This design was run with modified .lib files in place of the original ASAP7 PDK's. Gate delays, capacitances and power were changed (see the excerpt below), so these are not the results of the original ASAP7. The PDK's .lef, .gds and wire RC files are unchanged.

`config.mk`:
```
export PLATFORM = asap7
export DESIGN_NAME = clk_n_monitor_flat
export DESIGN_NICKNAME = d
export VERILOG_FILES = /design/src/rtl/clk_n_monitor_if.sv /design/src/rtl/clk_n_monitor.sv /design/src/flat_wrapper.sv
export SDC_FILE = /design/constraint.sdc
export NUM_CORES = 1
export LEC_CHECK = 0
export BC_NLDM_LIB_FILES = /design/modified/asap7sc7p5t_AO_RVT_FF_nldm_211120.lib /design/modified/asap7sc7p5t_INVBUF_RVT_FF_nldm_220122.lib /design/modified/asap7sc7p5t_OA_RVT_FF_nldm_211120.lib /design/modified/asap7sc7p5t_SIMPLE_RVT_FF_nldm_211120.lib /design/modified/asap7sc7p5t_SEQ_RVT_FF_nldm_220123.lib
export BUFFER_PORTS_ARGS = -buffer_cell BUFx2_ASAP7_75t_R
export CAP_MARGIN = 20
export CORE_MARGIN = 1.5
export CORE_UTILIZATION = 50
export CORNER = BC
export CTS_CLUSTER_DIAMETER = 25
export DETAILED_ROUTE_END_ITERATION = 7
export PLACE_DENSITY = 0.73
export SYNTH_ARGS = -nofsm -noshare
export SYNTH_HDL_FRONTEND = slang
export SYNTH_SLANG_ARGS = --single-unit
```
`constraint.sdc`:
```
# times in ps, capacitances in fF
create_clock -name clk -period 170 [get_ports clk]
set_input_delay 25.5 -clock clk [delete_from_list [all_inputs] [get_ports clk]]
set_output_delay 25.5 -clock clk [all_outputs]
set_load 1 [all_outputs]
```
`src/rtl/clk_n_monitor_if.sv`:
```
// Bundle between the divided-clock source side and the clk_N monitor.
// The master drives the slow clock and enable; the monitor (slave) returns pulses and measurements.
interface clk_n_monitor_if #(
    parameter int unsigned CNT_W = 32
);
    logic             clk_N_in;
    logic             en;
    logic             rise_pulse;
    logic             fall_pulse;
    logic [CNT_W-1:0] half_period;
    logic             period_valid;
    logic             stalled;
    logic [15:0]      edge_count;

    modport master (
        output clk_N_in, en,
        input  rise_pulse, fall_pulse, half_period, period_valid, stalled, edge_count
    );

    modport slave (
        input  clk_N_in, en,
        output rise_pulse, fall_pulse, half_period, period_valid, stalled, edge_count
    );
endinterface

```
`src/rtl/clk_n_monitor.sv`:
```
// Brings the divided clock clk_N into the clk domain as rise/fall enables,
// measures its half-period in clk cycles and flags an input that stops toggling.
module clk_n_monitor #(
    parameter int unsigned SYNC_STAGES = 2,
    parameter int unsigned CNT_W       = 32,
    parameter int unsigned TIMEOUT     = 100_000_000
) (
    input logic           clk,
    input logic           rst_n,
    clk_n_monitor_if.slave bus
);
    localparam logic [CNT_W-1:0] CNT_MAX = CNT_W'(TIMEOUT - 1);

    typedef enum logic [1:0] {IDLE, ARMED, LOCKED} state_t;

    state_t                 state;
    logic [SYNC_STAGES-1:0] sync_q;
    logic                   prev;
    logic [CNT_W-1:0]       cnt;
    logic                   sync_out;
    logic                   rise;
    logic                   fall;
    logic                   edge_det;

    always_comb begin
        sync_out = sync_q[SYNC_STAGES-1];
        rise     = sync_out & ~prev;
        fall     = ~sync_out & prev;
        edge_det = rise | fall;
    end

    always_ff @(posedge clk or negedge rst_n) begin
        if (!rst_n) begin
            sync_q           <= '0;
            prev             <= 1'b0;
            cnt              <= '0;
            state            <= IDLE;
            bus.rise_pulse   <= 1'b0;
            bus.fall_pulse   <= 1'b0;
            bus.half_period  <= '0;
            bus.period_valid <= 1'b0;
            bus.stalled      <= 1'b0;
            bus.edge_count   <= '0;
        end else begin
            // Synchronizer and prev keep running while disabled so re-enable sees no stale edge.
            sync_q         <= {sync_q[SYNC_STAGES-2:0], bus.clk_N_in};
            prev           <= sync_out;
            bus.rise_pulse <= bus.en & rise;
            bus.fall_pulse <= bus.en & fall;

            if (!bus.en) begin
                cnt              <= '0;
                state            <= IDLE;
                bus.stalled      <= 1'b0;
                bus.period_valid <= 1'b0;
            end else begin
                if (rise) begin
                    bus.edge_count <= bus.edge_count + 16'd1;
                end

                if (edge_det) begin
                    // An edge takes priority over a timeout landing on the same cycle.
                    cnt         <= '0;
                    bus.stalled <= 1'b0;
                    if (state == IDLE) begin
                        state            <= ARMED;
                        bus.period_valid <= 1'b0;
                    end else begin
                        bus.half_period  <= cnt + 1'b1;
                        state            <= LOCKED;
                        bus.period_valid <= 1'b1;
                    end
                end else if (cnt == CNT_MAX) begin
                    if (state != IDLE) begin
                        bus.stalled      <= 1'b1;
                        state            <= IDLE;
                        bus.period_valid <= 1'b0;
                    end
                end else begin
                    cnt <= cnt + 1'b1;
                end
            end
        end
    end
endmodule

```
`src/flat_wrapper.sv`:
```
// flat-port wrapper written by rule: the top's interface ports become plain ports
module clk_n_monitor_flat 
#(
    parameter int unsigned SYNC_STAGES = 2,
    parameter int unsigned CNT_W       = 32,
    parameter int unsigned TIMEOUT     = 100_000_000
)
  (clk, rst_n, bus_clk_N_in, bus_en, bus_rise_pulse, bus_fall_pulse, bus_half_period, bus_period_valid, bus_stalled, bus_edge_count);
  clk_n_monitor_if #(.CNT_W(CNT_W)) bus_i ();
  input logic clk;
  input logic rst_n;
  input wire logic [$bits(bus_i.clk_N_in)-1:0] bus_clk_N_in;
  input wire logic [$bits(bus_i.en)-1:0] bus_en;
  output wire logic [$bits(bus_i.rise_pulse)-1:0] bus_rise_pulse;
  output wire logic [$bits(bus_i.fall_pulse)-1:0] bus_fall_pulse;
  output wire logic [$bits(bus_i.half_period)-1:0] bus_half_period;
  output wire logic [$bits(bus_i.period_valid)-1:0] bus_period_valid;
  output wire logic [$bits(bus_i.stalled)-1:0] bus_stalled;
  output wire logic [$bits(bus_i.edge_count)-1:0] bus_edge_count;
  assign bus_i.clk_N_in = bus_clk_N_in;
  assign bus_i.en = bus_en;
  assign bus_rise_pulse = bus_i.rise_pulse;
  assign bus_fall_pulse = bus_i.fall_pulse;
  assign bus_half_period = bus_i.half_period;
  assign bus_period_valid = bus_i.period_valid;
  assign bus_stalled = bus_i.stalled;
  assign bus_edge_count = bus_i.edge_count;
  clk_n_monitor #(.SYNC_STAGES(SYNC_STAGES), .CNT_W(CNT_W), .TIMEOUT(TIMEOUT)) u_core (.clk(clk), .rst_n(rst_n), .bus(bus_i));
endmodule
```
`asap7_excerpts/config.mk`:
```
# Excerpt of asap7/config.mk
# A value set with ?= is a default, which the design's own settings replace.
export DONT_USE_CELLS          = *x1p*_ASAP7* *xp*_ASAP7*
export DONT_USE_CELLS          += SDF* ICG*
export MIN_ROUTING_LAYER       ?= M2
export MIN_CLK_ROUTING_LAYER   ?= M4
export MAX_ROUTING_LAYER       ?= M7
```
`asap7_excerpts/tech.lef`:
```
# Excerpt of asap7/lef/asap7_tech_1x_201209.lef
LAYER M2
  TYPE ROUTING ;
  DIRECTION HORIZONTAL ;
  WIDTH 0.018 ;
  PITCH 0.045 0.036 ;
END M2
LAYER M3
  TYPE ROUTING ;
  DIRECTION VERTICAL ;
  PITCH 0.036 ;
  WIDTH 0.018 ;
END M3
LAYER M4
  TYPE ROUTING ;
  DIRECTION HORIZONTAL ;
  PITCH 0.048 ;
  WIDTH 0.024 ;
END M4
LAYER M5
  TYPE ROUTING ;
  DIRECTION VERTICAL ;
  PITCH 0.048 ;
  WIDTH 0.024 ;
END M5
LAYER M6
  TYPE ROUTING ;
  DIRECTION HORIZONTAL ;
  PITCH 0.064 ;
  WIDTH 0.032 ;
END M6
LAYER M7
  TYPE ROUTING ;
  DIRECTION VERTICAL ;
  PITCH 0.064 ;
  WIDTH 0.032 ;
  TYPE ROUTING ;
  DIRECTION VERTICAL ;
END M7
# Excerpt of asap7/lef/asap7sc7p5t_28_R_1x_220121a.lef
SITE asap7sc7p5t
  CLASS CORE ;
  SIZE 0.054 BY 0.270 ;
END asap7sc7p5t
```
`asap7_excerpts/setRC.tcl`:
```
# Excerpt of asap7/setRC.tcl
# kohm/um and fF/um, for estimates until the routed wires are extracted.
set_layer_rc -layer M2 -resistance 4.62311E-02 -capacitance 1.84542E-01
set_layer_rc -layer M3 -resistance 3.63251E-02 -capacitance 1.53955E-01
set_layer_rc -layer M4 -resistance 2.03083E-02 -capacitance 1.89434E-01
set_layer_rc -layer M5 -resistance 1.93005E-02 -capacitance 1.71593E-01
set_layer_rc -layer M6 -resistance 1.18619E-02 -capacitance 1.76146E-01
set_layer_rc -layer M7 -resistance 1.25311E-02 -capacitance 1.47030E-01
set_wire_rc -signal -resistance 3.23151E-02 -capacitance 1.73323E-01
set_wire_rc -clock -resistance 5.13971E-02 -capacitance 1.44549E-01
```
`asap7_excerpts/modified/cells.lib`:
```
/* modified .lib: these are not the original PDK's values */
/* Excerpt of the modified library that the flow read. It holds, for a selection of cell families,
   the type with the most instances after synthesis. Some cells of the worst setup path after layout
   are included. Some of that path's arcs have their delay table, with only the index points near
   the path's slews and loads. Further tables are examples, with their first few index points only.
   Units and nominal conditions, the same in each file, are given once. Everything else is left out.
   */
/* /design/modified/asap7sc7p5t_AO_RVT_FF_nldm_211120.lib (modified) */
library (asap7sc7p5t_AO_RVT_FF_nldm_211120) {
  delay_model : table_lookup;
  capacitive_load_unit (1,ff);
  leakage_power_unit : "1pW";
  time_unit : "1ps";
  voltage_unit : "1V";
  nom_voltage : 0.77;
  lu_table_template (delay_template_7x7_x1) {
    variable_1 : input_net_transition;
    variable_2 : total_output_net_capacitance;
  }
  power_lut_template (power_template_7x7_x1) {
    variable_1 : input_transition_time;
    variable_2 : total_output_net_capacitance;
  }
  cell (AO21x1_ASAP7_75t_R) {
    area : 0.08748;
    leakage_power () {
      value : 73.8136;
    }
    pin (Y) {
      direction : output;
      function : "(A1 * A2) + (B)";
      timing () {
        related_pin : "A1";
        timing_sense : positive_unate;
        timing_type : combinational;
        cell_rise (delay_template_7x7_x1) {
          index_1 ("5, 10, 20");
          index_2 ("0.72, 1.44");
          values ( \
            "9.96746, 11.8062", \
            "10.6772, 12.519", \
            "11.8522, 13.7277" \
          );
        }
      }
      internal_power () {
        related_pin : "B";
        when : "(!A1 * !A2)";
        rise_power (power_template_7x7_x1) {
          index_1 ("5, 10, 20");
          index_2 ("0.72, 1.44, 2.88");
          values ( \
            "0.146984, 0.153899, 0.159896", \
            "0.139927, 0.145617, 0.151824", \
            "0.135794, 0.140952, 0.147507" \
          );
        }
      }
    }
    pin (A1) {
      direction : input;
      capacitance : 0.458806;
    }
    pin (A2) {
      direction : input;
      capacitance : 0.469288;
    }
    pin (B) {
      direction : input;
      capacitance : 0.469503;
    }
  }
}
/* /design/modified/asap7sc7p5t_INVBUF_RVT_FF_nldm_220122.lib (modified) */
library (asap7sc7p5t_INVBUF_RVT_FF_nldm_211120) {
  lu_table_template (delay_template_7x7_x1) {
    variable_1 : input_net_transition;
    variable_2 : total_output_net_capacitance;
  }
  cell (BUFx2_ASAP7_75t_R) {
    area : 0.0729;
    leakage_power () {
      value : 65.2339;
    }
    pin (Y) {
      direction : output;
      function : "A";
      timing () {
        related_pin : "A";
        timing_sense : positive_unate;
        timing_type : combinational;
        cell_rise (delay_template_7x7_x1) {
          index_1 ("5, 10");
          index_2 ("1.44, 2.88, 5.76");
          values ( \
            "9.49642, 11.2079, 14.2427", \
            "10.6375, 12.3446, 15.3813" \
          );
        }
      }
    }
    pin (A) {
      direction : input;
      capacitance : 0.54819;
    }
  }
  cell (INVx1_ASAP7_75t_R) {
    area : 0.04374;
    leakage_power () {
      value : 43.0534;
    }
    pin (Y) {
      direction : output;
      function : "!A";
      timing () {
        related_pin : "A";
        timing_sense : negative_unate;
        timing_type : combinational;
        cell_rise (delay_template_7x7_x1) {
          index_1 ("5, 10");
          index_2 ("0.72, 1.44");
          values ( \
            "5.5599, 7.67398", \
            "7.14212, 9.4742" \
          );
        }
      }
    }
    pin (A) {
      direction : input;
      capacitance : 0.758925;
    }
  }
}
/* /design/modified/asap7sc7p5t_OA_RVT_FF_nldm_211120.lib (modified) */
library (asap7sc7p5t_OA_RVT_FF_nldm_211120) {
  lu_table_template (delay_template_7x7_x1) {
    variable_1 : input_net_transition;
    variable_2 : total_output_net_capacitance;
  }
  cell (OA21x2_ASAP7_75t_R) {
    area : 0.10206;
    leakage_power () {
      value : 78.1394;
    }
    pin (Y) {
      direction : output;
      function : "(A1 * B) + (A2 * B)";
      timing () {
        related_pin : "A1";
        timing_sense : positive_unate;
        timing_type : combinational;
        cell_rise (delay_template_7x7_x1) {
          index_1 ("5, 10");
          index_2 ("1.44, 2.88");
          values ( \
            "12.3085, 14.3", \
            "13.4586, 15.4506" \
          );
        }
      }
    }
    pin (A1) {
      direction : input;
      capacitance : 0.51942;
    }
    pin (A2) {
      direction : input;
      capacitance : 0.544732;
    }
    pin (B) {
      direction : input;
      capacitance : 0.53451;
    }
  }
}
/* /design/modified/asap7sc7p5t_SIMPLE_RVT_FF_nldm_211120.lib (modified) */
library (asap7sc7p5t_SIMPLE_RVT_FF_nldm_250407) {
  lu_table_template (delay_template_7x7) {
    variable_1 : input_net_transition;
    variable_2 : total_output_net_capacitance;
  }
  power_lut_template (power_template_7x7) {
    variable_1 : input_transition_time;
    variable_2 : total_output_net_capacitance;
  }
  cell (AND2x2_ASAP7_75t_R) {
    area : 0.08748;
    cell_leakage_power : 71.2838;
    leakage_power () {
      value : 71.2838;
    }
    pin (Y) {
      direction : output;
      function : "(A * B)";
      timing () {
        related_pin : "A";
        timing_sense : positive_unate;
        timing_type : combinational;
        cell_fall (delay_template_7x7) {
          index_1 ("20, 40");
          index_2 ("1.44, 2.88");
          values ( \
            "20.8065, 23.1768", \
            "26.3357, 28.8105" \
          );
        }
      }
      internal_power () {
        related_pin : "B";
        rise_power (power_template_7x7) {
          index_1 ("5, 10");
          index_2 ("1.44, 2.88");
          values ( \
            "0.814238, 0.841429", \
            "0.801926, 0.825693" \
          );
        }
      }
    }
    pin (A) {
      direction : input;
      capacitance : 0.605114;
    }
    pin (B) {
      direction : input;
      capacitance : 0.617402;
    }
  }
  cell (AND2x4_ASAP7_75t_R) {
    area : 0.1458;
    pin (Y) {
      direction : output;
      function : "(A * B)";
      timing () {
        related_pin : "B";
        timing_sense : positive_unate;
        timing_type : combinational;
        cell_fall (delay_template_7x7) {
          index_1 ("10, 20");
          index_2 ("5.76, 11.52, 23.04, 46.08");
          values ( \
            "18.1401, 22.1345, 29.4588, 43.6677", \
            "21.4223, 25.4349, 32.7658, 46.9639" \
          );
        }
      }
    }
    pin (A) {
      direction : input;
      capacitance : 1.20727;
    }
    pin (B) {
      direction : input;
      capacitance : 1.16341;
    }
  }
  cell (NAND2x1_ASAP7_75t_R) {
    area : 0.08748;
    cell_leakage_power : 70.8321;
    leakage_power () {
      value : 70.8321;
    }
    pin (Y) {
      direction : output;
      function : "(!A) + (!B)";
      timing () {
        related_pin : "A";
        timing_sense : negative_unate;
        timing_type : combinational;
        cell_rise (delay_template_7x7) {
          index_1 ("5, 10, 20");
          index_2 ("0.72, 1.44");
          values ( \
            "6.7468, 8.48876", \
            "8.17276, 9.92513", \
            "10.696, 12.7811" \
          );
        }
      }
    }
    pin (A) {
      direction : input;
      capacitance : 1.06819;
    }
    pin (B) {
      direction : input;
      capacitance : 1.06974;
    }
  }
  cell (NOR2x1_ASAP7_75t_R) {
    area : 0.08748;
    cell_leakage_power : 62.3871;
    leakage_power () {
      value : 62.3871;
    }
    pin (Y) {
      direction : output;
      function : "(!A * !B)";
      timing () {
        related_pin : "A";
        timing_sense : negative_unate;
        timing_type : combinational;
        cell_rise (delay_template_7x7) {
          index_1 ("5, 10");
          index_2 ("0.72, 1.44, 2.88");
          values ( \
            "5.14832, 6.5817, 9.3852", \
            "6.07307, 7.5522, 10.3697" \
          );
        }
      }
    }
    pin (A) {
      direction : input;
      capacitance : 1.20928;
    }
    pin (B) {
      direction : input;
      capacitance : 1.22565;
    }
  }
  cell (OR3x1_ASAP7_75t_R) {
    area : 0.08748;
    cell_leakage_power : 80.8154;
    leakage_power () {
      value : 80.8154;
    }
    pin (Y) {
      direction : output;
      function : "(A) + (B) + (C)";
      timing () {
        related_pin : "C";
        timing_sense : positive_unate;
        timing_type : combinational;
        cell_fall (delay_template_7x7) {
          index_1 ("10, 20, 40");
          index_2 ("1.44, 2.88, 5.76");
          values ( \
            "14.3831, 17.0232, 21.6028", \
            "15.4315, 18.0728, 22.6564", \
            "17.0654, 19.783, 24.4314" \
          );
        }
      }
    }
    pin (A) {
      direction : input;
      capacitance : 0.549104;
    }
    pin (B) {
      direction : input;
      capacitance : 0.515077;
    }
    pin (C) {
      direction : input;
      capacitance : 0.542865;
    }
  }
  cell (OR4x2_ASAP7_75t_R) {
    area : 0.11664;
    pin (Y) {
      direction : output;
      function : "(A) + (B) + (C) + (D)";
      timing () {
        related_pin : "A";
        timing_sense : positive_unate;
        timing_type : combinational;
        cell_fall (delay_template_7x7) {
          index_1 ("5, 10");
          index_2 ("2.88, 5.76");
          values ( \
            "19.3403, 22.593", \
            "19.9788, 23.23" \
          );
        }
      }
    }
    pin (A) {
      direction : input;
      capacitance : 0.551841;
    }
    pin (B) {
      direction : input;
      capacitance : 0.515735;
    }
    pin (C) {
      direction : input;
      capacitance : 0.513814;
    }
    pin (D) {
      direction : input;
      capacitance : 0.528961;
    }
  }
  cell (OR5x1_ASAP7_75t_R) {
    area : 0.11664;
    pin (Y) {
      direction : output;
      function : "(A) + (B) + (C) + (D) + (E)";
      timing () {
        related_pin : "A";
        timing_sense : positive_unate;
        timing_type : combinational;
        cell_fall (delay_template_7x7) {
          index_1 ("20, 40");
          index_2 ("2.88, 5.76, 11.52");
          values ( \
            "22.7234, 27.9941, 37.1193", \
            "25.8683, 31.1359, 40.2982" \
          );
        }
      }
    }
    pin (A) {
      direction : input;
      capacitance : 0.476566;
    }
    pin (B) {
      direction : input;
      capacitance : 0.438882;
    }
    pin (C) {
      direction : input;
      capacitance : 0.437198;
    }
    pin (D) {
      direction : input;
      capacitance : 0.437539;
    }
    pin (E) {
      direction : input;
      capacitance : 0.471785;
    }
  }
  cell (TIEHIx1_ASAP7_75t_R) {
    area : 0.04374;
    cell_leakage_power : 0.830252;
    leakage_power () {
      value : 0.830252;
    }
    pin (H) {
      direction : output;
      function : "1";
    }
  }
  cell (XNOR2x2_ASAP7_75t_R) {
    area : 0.16038;
    cell_leakage_power : 214.567;
    leakage_power () {
      value : 214.567;
    }
    pin (Y) {
      direction : output;
      function : "(A * B) + (!A * !B)";
      timing () {
        related_pin : "A";
        timing_sense : non_unate;
        timing_type : combinational;
        cell_rise (delay_template_7x7) {
          index_1 ("5, 10, 20");
          index_2 ("1.44, 2.88, 5.76");
          values ( \
            "18.4544, 20.4724, 24.0954", \
            "19.4827, 21.5055, 25.1249", \
            "21.2825, 23.3027, 26.9314" \
          );
        }
      }
    }
    pin (A) {
      direction : input;
      capacitance : 1.22293;
    }
    pin (B) {
      direction : input;
      capacitance : 1.1462;
    }
  }
}
/* /design/modified/asap7sc7p5t_SEQ_RVT_FF_nldm_220123.lib (modified) */
library (asap7sc7p5t_SEQ_RVT_FF_nldm_220123) {
  lu_table_template (delay_template_7x7) {
    variable_1 : input_net_transition;
    variable_2 : total_output_net_capacitance;
  }
  power_lut_template (passive_power_template_7x1) {
    variable_1 : input_transition_time;
  }
  cell (DFFASRHQNx1_ASAP7_75t_R) {
    area : 0.37908;
    leakage_power () {
      value : 156.35;
    }
    pin (QN) {
      direction : output;
      function : "IQN";
      timing () {
        related_pin : "CLK";
        timing_sense : non_unate;
        timing_type : rising_edge;
        cell_fall (delay_template_7x7) {
          index_1 ("10, 20");
          index_2 ("2.88, 5.76");
          values ( \
            "30.9085, 37.0719", \
            "32.7034, 38.8672" \
          );
        }
      }
    }
    pin (CLK) {
      direction : input;
      capacitance : 0.493089;
      internal_power () {
        when : "(!D * !RESETN * !SETN * !QN)";
        rise_power (passive_power_template_7x1) {
          index_1 ("5, 10, 20");
          values ( \
            "0.3345, 0.32966, 0.324972" \
          );
        }
      }
    }
    pin (D) {
      direction : input;
      capacitance : 0.61096;
    }
    pin (RESETN) {
      direction : input;
      capacitance : 0.786851;
    }
    pin (SETN) {
      direction : input;
      capacitance : 1.14117;
    }
    ff (IQN,IQNN) {
      clear : "!SETN";
      clocked_on : "CLK";
      next_state : "!D";
      preset : "!RESETN";
    }
  }
}
```
# results with the modified .lib
The excerpt's cells in the synthesized netlist
- cells by type (library cell ; count ; total area (um^2)):
    DFFASRHQNx1 ; 88 ; 33.359
    INVx1 ; 63 ; 2.756
    AO21x1 ; 46 ; 4.024
    AND2x2 ; 40 ; 3.499
    OR3x1 ; 23 ; 2.012
    XNOR2x2 ; 18 ; 2.887
    NAND2x1 ; 11 ; 0.962
    OA21x2 ; 10 ; 1.021
    BUFx2 ; 9 ; 0.656
    OR5x1 ; 8 ; 0.933
    NOR2x1 ; 5 ; 0.437
    AND2x4 ; 2 ; 0.292
    OR4x2 ; 1 ; 0.117
    TIEHIx1 ; 1 ; 0.044
    other types (16) ; 74 ; 8.763
    all cells ; 399 ; 61.761

Worst setup path after layout, arc by arc
Extracted parasitics: loads include the wires, and delays are computed at the effective capacitance, not at the whole load.
- path kind: register -> register
- clock arrival at the launching flip-flop: 34.8 ps
- arc by arc (library cell ; pins ; edge in and out ; input wire delay (ps) ; input slew (ps) ; fanout ; output load (fF) ; arc delay (ps) ; arrival at the output (ps)):
    DFFASRHQNx1 ; CLK -> QN ; rise -> fall ; 0.0 ; 15.6 ; 5 ; 3.77 ; 33.7 ; 68.5
    OR5x1 ; A -> Y ; fall -> fall ; 0.1 ; 20.6 ; 5 ; 3.96 ; 24.6 ; 93.3
    OR3x1 ; C -> Y ; fall -> fall ; 0.5 ; 18.2 ; 3 ; 1.85 ; 15.9 ; 109.7
    OR4x2 ; A -> Y ; fall -> fall ; 0.1 ; 9.0 ; 5 ; 4.71 ; 21.7 ; 131.5
    AND2x4 ; B -> Y ; fall -> fall ; 0.4 ; 13.8 ; 30 ; 21.13 ; 26.9 ; 158.8
    AND2x2 ; A -> Y ; fall -> fall ; 4.0 ; 36.6 ; 1 ; 0.67 ; 24.1 ; 186.8
- data arrival time: 186.9 ps
- required time: 200.5 ps
- slack: 13.6 ps

# results with the modified .lib
==> results.sh <==
export IMPL_synth_seq_area_share=0.5401
export IMPL_synth_top_cell_area_share=0.5401
export IMPL_grt_max_degree=37
export IMPL_max_cap_viol_count=0
export IMPL_syn_area_um2=61.76
export IMPL_finalSetupViolCount=0
export IMPL_floorplan_initialDensity=0.5166
export IMPL_die_height_um=14.11
export IMPL_ios=56
export IMPL_most_common_layout_cells="DFFASRHQNx1, TIEHIx1, INVx1"
export IMPL_drc=0
export IMPL_r2r_cells=5
export IMPL_first_iter_violations=142
export IMPL_htreeDepth=3
export IMPL_rsz0062_at_grt="no"
export IMPL_gp_congestion=0.5775
export IMPL_power_internal_mw=1.056
export IMPL_fin_crit_sh=0.9198
export IMPL_cts_buffers=9
export IMPL_p_comb_frac=0.215
export IMPL_ys_ff_latch=88
export IMPL_syn2layout_area_growth_pct=19.29
export IMPL_p_leak_nw=34.09
export IMPL_synth_cell_types=30
export IMPL_grt_overflow=0
export IMPL_post_drt_wl_per_cell_um=1.738
export IMPL_yosysTopAreaCell="DFFASRHQNx1"
export IMPL_grt_pass1_vias=3823
export IMPL_fin_nets=553
export IMPL_final_cell_count_no_fill=633
export IMPL_timing_fmax_mhz=6395
export IMPL_swShare=0.3001
export IMPL_path_clk_slew_ps=16
export IMPL_clockBufferDepth=2
export IMPL_path_class="reg -> reg"
export IMPL_skew_ps=2.839
export IMPL_status="finished clean"
export IMPL_placed_cell_area_um2=71.57
export IMPL_yosys_warnings=1
export IMPL_p_clk_frac=0.368
export IMPL_worstPathArrival_ps=187
export IMPL_grt_pass1_wl_um=1845
export IMPL_firstDrtPassIters=3
export IMPL_finalWirelength_um=1100
export IMPL_place_hpwl_um=821.6
export IMPL_grt_total_usage=0.07124
export IMPL_whs_ps=2.760
export IMPL_peakVddDrop_v=0.009911
export IMPL_place_worst_setup_slack_ps=18.34
export IMPL_fp_dieArea_um2=199.2
export IMPL_finalInstanceArea_um2=73.67
export IMPL_rows=40
export IMPL_drive_above_1_share=0.3219
export IMPL_postLayoutCoreUtil=0.6162
export IMPL_diodes=0
export IMPL_cp_required_ps=201
export IMPL_startpoint_type="flop"
export IMPL_tightest_slew_ps=67.69
export IMPL_period_minus_slack_ps=156.4
export IMPL_worst_slack_ps=13.64
export IMPL_maxSlewViolCount=0
export IMPL_synth_avg_cell_area_um2=0.1548
export IMPL_cts_tree="built"
export IMPL_port_buffers=55
export IMPL_worst_setup_path_end_kind="flop"
export IMPL_relSlewSlack=0.7885
export IMPL_syn_inst=399
export IMPL_dieWidth_um=14.11
export IMPL_routed_via_density=6.213
export IMPL_core_um2=119.6
export IMPL_fin_total_pwr_mw=1.510
export IMPL_clock_root_buffer="BUFx4"
export IMPL_numPlacedInstances=616
export IMPL_hold_violations=0
export IMPL_seqPwrFrac=0.417
export IMPL_synth_area_top_cells="DFFASRHQNx1, AO21x1, AND2x2"
export IMPL_tns_ps=0
export IMPL_switchingPower_mw=0.4531
export IMPL_hold_class="in -> async"
export IMPL_p_per_area_nw_per_um2=20490
export IMPL_ant_nets=0
export IMPL_num_vias=3933
export IMPL_cts_sinks=88
export IMPL_cp_max_fo=30
export IMPL_clk_latency_ps=35
cell usage after synthesis, drive strengths merged:
master     number
XOR2           14
AOI21           4
AO22            1
XNOR2          18
NAND2          11
OR4            18
AOI22           1
INV            64
TIEHI           1
BUF            16
DFFASRHQN      88
AO21           46
NOR2            5
OAI21           7
AO31            1
OR2             7
OA211           1
AND3            8
AND2           42
OR5             8
NOR3            3
OA21           10
AND4            2
OR3            23
path summary, 6_finish.rpt:
path	startpoint	endpoint	slack, ps
max	u_core.cnt[20]	u_core.cnt[12]	14
min	rst_n	u_core.bus.half_period[19]	3
max reg2reg	u_core.cnt[20]	u_core.cnt[12]	14
min reg2reg	u_core.sync_q[0]	u_core.sync_q[1]	22
max in group asynchronous	rst_n	u_core.bus.edge_count[7]	123
min in group clk	bus_clk_N_in	u_core.sync_q[0]	7
critical path, cell delays in order, from the launching register on:
cell         delay, ps
DFFASRHQNx1         34
OR5x1               25
OR3x1               16
OR4x2               22
AND2x4              27
AND2x2              24
cell families (layout without fill, tap and decap cells):
family          after synthesis  count (layout)  share of synthesized area
simple gates                127             127                     0.1941
flops                        88              88                     0.5401
buf+inv                      80             147                    0.06941
compound gates               71              71                     0.1126
xor+xnor                     32              32                    0.08310
other cells                   1              88                  0.0007082
power by group through the flow:
stage                     clock [mW]  sequential [mW]  combinational [mW]
final                          0.556            0.629               0.325
after floorplan                    0            0.635               0.229
after detailed placement           0            0.643               0.327
after CTS                      0.561            0.630               0.329
after global placement             0            0.642               0.324
after global routing           0.584            0.634               0.343
flip-flops by register name (all words and copies together), names as in the netlist:
name / cells
u_core.prev: 1
u_core.bus.stalled: 1
u_core.bus.edge_count: 16
u_core.bus.half_period: 32
u_core.bus.rise_pulse: 1
u_core.cnt: 32
u_core.bus.fall_pulse: 1
u_core.sync_q: 2
u_core.state: 2
per-layer routing:
metal / up-vias / wire length (µm) / GRT usage
M7: - / 0 / 0
M6: 0 / 0 / 0
M5: 0 / 29 / 0.01831
M4: 42 / 105 / 0.02686
M3: 226 / 567 / 0.1474
M2: 2162 / 398 / 0.1562
M1: 1503 / - / -
what timing repair did:
action                    CTS  global route
hold buffers                2             0
gates resized for setup     0             0
setup buffers               0             0
hold endpoints to repair    1             0
area by class of cell:
class | count | area, µm²
clock inverters | 2 | 0.1604
fillers | 628 | 45.88
repair buffers | 68 | 5.293
multi-input cells | 230 | 24.07
inverters | 64 | 2.814
flip-flops and latches | 88 | 33.36
clock buffers | 13 | 1.793
tie cells | 88 | 3.849
well taps | 80 | 2.333
Note: power is estimated with default switching activity, not from simulation.
